## src/rtl/apb_pkg.sv

```systemverilog
// Shared types and helpers for the parametrised APB master bridge.
package apb_pkg;

    typedef enum logic [1:0] {
        IDLE   = 2'd0,
        SETUP  = 2'd1,
        ACCESS = 2'd2
    } apb_state_t;

    // A TIMEOUT of this value turns the access timeout off.
    localparam int TIMEOUT_DISABLED = 0;

    // Width of the slave index; never less than one bit.
    function automatic int apb_sel_w(input int nslv);
        return (nslv > 1) ? $clog2(nslv) : 1;
    endfunction

endpackage

```

## src/rtl/apb_addr_decode.sv

```systemverilog
// Address-to-slave decoder: the top bits of the address pick the slave,
// which is returned both as an index and as a one-hot select vector.
module apb_addr_decode
    import apb_pkg::*;
#(
    parameter int AW   = 9,
    parameter int NSLV = 2
) (
    input  logic [AW-1:0]               addr,
    output logic [apb_sel_w(NSLV)-1:0]  sel,
    output logic [NSLV-1:0]             psel_oh
);

    localparam int SW = apb_sel_w(NSLV);

    // Offset bits inside a slave window play no part in the decode.
    logic unused_offset;
    assign unused_offset = ^addr[AW-SW-1:0];

    assign sel = addr[AW-1 -: SW];

    // One-hot expansion of the slave index.
    always_comb begin
        psel_oh      = '0;
        psel_oh[sel] = 1'b1;
    end

endmodule

```

## src/rtl/apb_master_nslv.sv

```systemverilog
// APB3 master bridge: takes single requests on a valid/ready port, runs
// them as SETUP/ACCESS transfers on one of NSLV slaves, and reports each
// completion (or timeout abort) as a one-cycle registered response.
//
//  state  | meaning
//  -------+-----------------------------------------------------------
//  IDLE   | no transfer outstanding, req_ready high
//  SETUP  | PSEL asserted, PENABLE low, address/data presented
//  ACCESS | PENABLE high, waiting on PREADY of the selected slave
module apb_master_nslv
    import apb_pkg::*;
#(
    parameter int AW      = 9,
    parameter int DW      = 8,
    parameter int NSLV    = 2,
    parameter int TIMEOUT = 16
) (
    input  logic                 PCLK,
    input  logic                 PRST,
    input  logic                 req_valid,
    output logic                 req_ready,
    input  logic                 req_write,
    input  logic [AW-1:0]        req_addr,
    input  logic [DW-1:0]        req_wdata,
    output logic                 rsp_valid,
    output logic [DW-1:0]        rsp_rdata,
    output logic                 rsp_err,
    output logic [NSLV-1:0]      PSEL,
    output logic                 PENABLE,
    output logic                 PWRITE,
    output logic [AW-1:0]        PADDR,
    output logic [DW-1:0]        PWDATA,
    input  logic [NSLV*DW-1:0]   PRDATA,
    input  logic [NSLV-1:0]      PREADY,
    input  logic [NSLV-1:0]      PSLVERR
);

    localparam int SW      = apb_sel_w(NSLV);
    // A disabled timeout still gets a one-bit counter so the logic stays legal.
    localparam int WCW     = (TIMEOUT == TIMEOUT_DISABLED) ? 1 : $clog2(TIMEOUT + 1);
    localparam int TO_LAST = (TIMEOUT == TIMEOUT_DISABLED) ? 0 : TIMEOUT - 1;
    localparam logic [WCW-1:0] WC_MAX  = '1;
    localparam logic [WCW-1:0] WC_LAST = WCW'(TO_LAST);

    apb_state_t      state_q;
    apb_state_t      state_d;
    logic [WCW-1:0]  wait_cnt;
    logic [SW-1:0]   sel;
    logic [NSLV-1:0] psel_oh;
    logic            hs;
    logic            sel_ready;
    logic            sel_err;
    logic [DW-1:0]   sel_rdata;
    logic            done;
    logic            abort;

    // PADDR holds the latched request, so decoding it gives the latched slave.
    apb_addr_decode #(
        .AW   (AW),
        .NSLV (NSLV)
    ) u_addr_decode (
        .addr    (PADDR),
        .sel     (sel),
        .psel_oh (psel_oh)
    );

    assign sel_ready = PREADY[sel];
    assign sel_err   = PSLVERR[sel];
    assign sel_rdata = PRDATA[int'(sel)*DW +: DW];

    assign req_ready = (state_q == IDLE) && !PRST;
    assign hs        = req_valid && req_ready;
    assign PSEL      = (state_q == IDLE) ? '0 : psel_oh;
    assign PENABLE   = (state_q == ACCESS);

    // Next-state decode plus completion/abort strobes.
    always_comb begin
        state_d = state_q;
        done    = 1'b0;
        abort   = 1'b0;
        case (state_q)
            IDLE: begin
                if (hs) state_d = SETUP;
            end
            SETUP: begin
                state_d = ACCESS;
            end
            ACCESS: begin
                if (sel_ready) begin
                    done    = 1'b1;
                    state_d = IDLE;
                end else if ((TIMEOUT != TIMEOUT_DISABLED) && (wait_cnt == WC_LAST)) begin
                    abort   = 1'b1;
                    state_d = IDLE;
                end
            end
            default: begin
                state_d = IDLE;
            end
        endcase
    end

    // State register.
    always_ff @(posedge PCLK) begin
        if (PRST) state_q <= IDLE;
        else      state_q <= state_d;
    end

    // Latch the accepted request onto the APB address/data lines; they hold while idle.
    always_ff @(posedge PCLK) begin
        if (PRST) begin
            PADDR  <= '0;
            PWRITE <= 1'b0;
            PWDATA <= '0;
        end else if (hs) begin
            PADDR  <= req_addr;
            PWRITE <= req_write;
            PWDATA <= req_write ? req_wdata : '0;
        end
    end

    // Count wait cycles in ACCESS; cleared on the way into SETUP, saturating.
    always_ff @(posedge PCLK) begin
        if (PRST) begin
            wait_cnt <= '0;
        end else if (hs) begin
            wait_cnt <= '0;
        end else if ((state_q == ACCESS) && !sel_ready && (wait_cnt != WC_MAX)) begin
            wait_cnt <= wait_cnt + 1'b1;
        end
    end

    // Registered response; data and error hold until the next completion.
    always_ff @(posedge PCLK) begin
        if (PRST) begin
            rsp_valid <= 1'b0;
            rsp_rdata <= '0;
            rsp_err   <= 1'b0;
        end else begin
            rsp_valid <= done || abort;
            if (done) begin
                rsp_err   <= sel_err;
                rsp_rdata <= PWRITE ? '0 : sel_rdata;
            end else if (abort) begin
                rsp_err   <= 1'b1;
                rsp_rdata <= '0;
            end
        end
    end

endmodule
```

## config.mk

```make
export PLATFORM = ihp-sg13g2
export DESIGN_NAME = apb_master_nslv
export DESIGN_NICKNAME = d
export VERILOG_FILES = /design/src/rtl/apb_pkg.sv /design/src/rtl/apb_addr_decode.sv /design/src/rtl/apb_master_nslv.sv
export SDC_FILE = /design/constraint.sdc
export NUM_CORES = 1
export LEC_CHECK = 0
export ABC_AREA = 1
export BUFFER_PORTS_ARGS = -buffer_cell sg13g2_buf_2
export CAP_MARGIN = 20
export CORE_AREA = 24 24 106 109
export DETAILED_ROUTE_END_ITERATION = 8
export DIE_AREA = 0 0 130 133
export PLACE_DENSITY = 0.82
export SLEW_MARGIN = 20
export SYNTH_ARGS = -nofsm -noshare
export SYNTH_HDL_FRONTEND = slang
export SYNTH_SLANG_ARGS = --single-unit
```

## constraint.sdc

```tcl
create_clock -name PCLK -period 1.1 [get_ports PCLK]
set_input_delay 0.165 -clock PCLK [delete_from_list [all_inputs] [get_ports PCLK]]
set_output_delay 0.165 -clock PCLK [all_outputs]
set_load 0.05 [all_outputs]
```

==> metrics.txt <==
1st-iter DRT viols=123; die area=17,300 um2; startpoint types=flip-flop; die height=133 um; cell family with most CP delay=simple AND/OR/NAND/NOR gates; setup slack, reg-to-reg=0.09 ns; Setup TNS=0 ns; placed inst area=3910 um2; n_taps=0; Synthesis Warnings=1; fin crit share=0.919; max-cap violation count=0; largest cells by area after synthesis=dfrbpq_1 (58%), o21ai_1 (5.8%), nand2_1 (4.9%), nand2b_1 (4.9%), nor2_1 (4.7%); row cnt=21; Core ar.=6480 um2; Core Util, Final=0.634; Pleak=170 nW; largest net degree at the start of global routing=9; Sequential cell area=1720 um2; CTS H-tree depth=3; Netlist cell types=21; Slew @ Worst Pin=0.171 ns; CTS root buf=buf_4; Synth Instances=181; GRT Total Usage=0.0540; Crit Path Max Fanout=8; status=completed; vias after detailed routing=1,492; final wirelength=6730 um; clock sink count=35; chip width=130 um; maximum vdd ir drop=8.69 mV; final worst slack=0.0891 ns; clk_skew=0.00585 ns; final hold viol count=0; vias in the first global route=1,551; layout cell share with drive strength beyond 1=0.314; vias per inst=4.83; Yosys top cell by area=dfrbpq_1; Crit path arrival time=1.10 ns; slowest cell delay on critical path=0.22 ns; Ports=73; register area share after synthesis=0.581; PwrDens=673 nW/um2; worst-skew pair later-pin latency=0.22 ns; crit-path cells=o21ai_1, nand2_1, nor2_2, buf_8, nand2b_1, a21oi_1; Worst Path Buf+Inv=1; routability congestion estimate=0.555; max-fanout violation count=0; area occupied by multi-input gates=1070 um2; cell area after synthesis=2950 um2; # fillers=343; DRT antenna net count=0; hold_ws=0.114 ns; HPWL Detailed=5610 um; routed len/inst=21.8 um; DR pass1 iterations=4; Final Cell Area=4110 um2; Yosys top cell area share=0.581; critical path endpoint category=flip-flop; nets=345; WP data required=1.19 ns; Pins Over Slew Limit=0; min-delay worst type=in -> reg; CTS clk-pin slew, worst paths=0.04 ns; Final setup viols=0; Max Clk Rate=0.989 GHz; maximum clock path buffer count=2; synthesized flop and latch total=35; Max stage delay cell, worst path=dfrbpq_1; # diodes=0; Initial Utilization=0.455; RSZ-0062 raised after global routing=no; CTS tree=done; setup slack at placement=0.0695 ns; GRT overflow=0; first-pass GRT wire length=10,000 um; antenna violations before repair=0; slew margin rel.=0.932; Layout Area Growth over Synthesis=39.2%; TritonCTS Buffers=9; Setup CP Type=reg -> reg; PortBufs=72; fin crit period=1.01 ns; Syn Area/Cell=16.3 um2; # DRC=0
-- flip-flops by register name, summed over array words and instances, names as in the netlist --
| signal | cells |
|---|---|
| wait_cnt | 5 |
| PWDATA | 8 |
| state_q | 2 |
| rsp_err | 1 |
| PWRITE | 1 |
| rsp_rdata | 8 |
| PADDR | 9 |
| rsp_valid | 1 |
-- cells in the final DEF, fill, tap and decap left out, drive strengths merged --
master / count
nor2: 21
o21ai: 19
a21oi: 14
a22oi: 9
nand2: 21
inv: 22
a21o: 1
xnor2: 1
dfrbpq: 35
nand2b: 16
tiehi: 35
buf: 97
nor3: 4
nor2b: 4
nand3: 10
-- path summary, 6_finish.rpt --
check / startpoint / endpoint / cells past startpoint
worst min-delay path: req_addr[2] / PADDR[2] / 3
worst min register to register: PADDR[7] / PADDR[7] / 2
worst max-delay path: PADDR[8] / rsp_rdata[1] / 6
worst max register to register: PADDR[8] / rsp_rdata[1] / 6
-- metrics by stage --
step	total power, mW	std cells
after CTS	2.77	308
after global routing	2.87	309
after floorplan	2.02	215
after global placement	2.14	292
after detailed placement	2.14	292
final	2.76	309
-- cell type report --
cell class / count / area share
clock inverters: 5 / 0.00663
tie cells: 35 / 0.0619
inverters: 17 / 0.0230
flip-flops and latches: 35 / 0.418
repair buffers: 86 / 0.193
multi-input cells: 120 / 0.262
clock buffers: 11 / 0.0354
-- synth_stat cells --
library cell / number
nand2_2: 1
nand2_1: 20
xnor2_1: 1
inv_1: 16
dfrbpq_1: 35
buf_2: 3
a21o_1: 1
nand3_1: 10
nor3_2: 2
tiehi: 1
inv_2: 1
a22oi_1: 9
nor3_1: 2
nor2_1: 19
buf_1: 5
nor2_2: 2
a21oi_1: 14
o21ai_1: 19
nor2b_1: 2
nor2b_2: 2
nand2b_1: 16
-- where the power goes --
| group | switching [mW] | internal, mW | total (mW) |
|---|---|---|---|
| combinational | 0.201 | 0.121 | 0.323 |
| sequential | 0.0196 | 1.78 | 1.80 |
| clock | 0.304 | 0.333 | 0.637 |
-- timing repair --
action                     CTS  global route
hold buffers                 0             0
setup buffers                0             1
setup endpoints to repair    0             9
gates resized for setup      0             1
-- layer usage --
layer	share of wire	wire length, um	track usage
Metal3	0.43	2880	0.0819
Metal5	0	0	0
Metal2	0.54	3630	0.139
Metal4	0.033	223	0.00240
-- kinds of logic after synthesis --
| group | after synthesis | share of synthesized area |
|---|---|---|
| simple gates | 76 | 0.219 |
| compound gates | 43 | 0.139 |
| flops | 35 | 0.581 |
| buf+inv | 25 | 0.0535 |
| xor+xnor | 1 | 0.00492 |
| other cells | 1 | 0.00246 |
-- worst reg2reg max path: cells and delay by family (launching register included) --
kind | cells | stage delay, ns
flops | 1 | 0.22
simple gates | 3 | 0.31
compound gates | 2 | 0.27
buf+inv | 1 | 0.09
No activity file was read; power rests on OpenSTA's default activity.
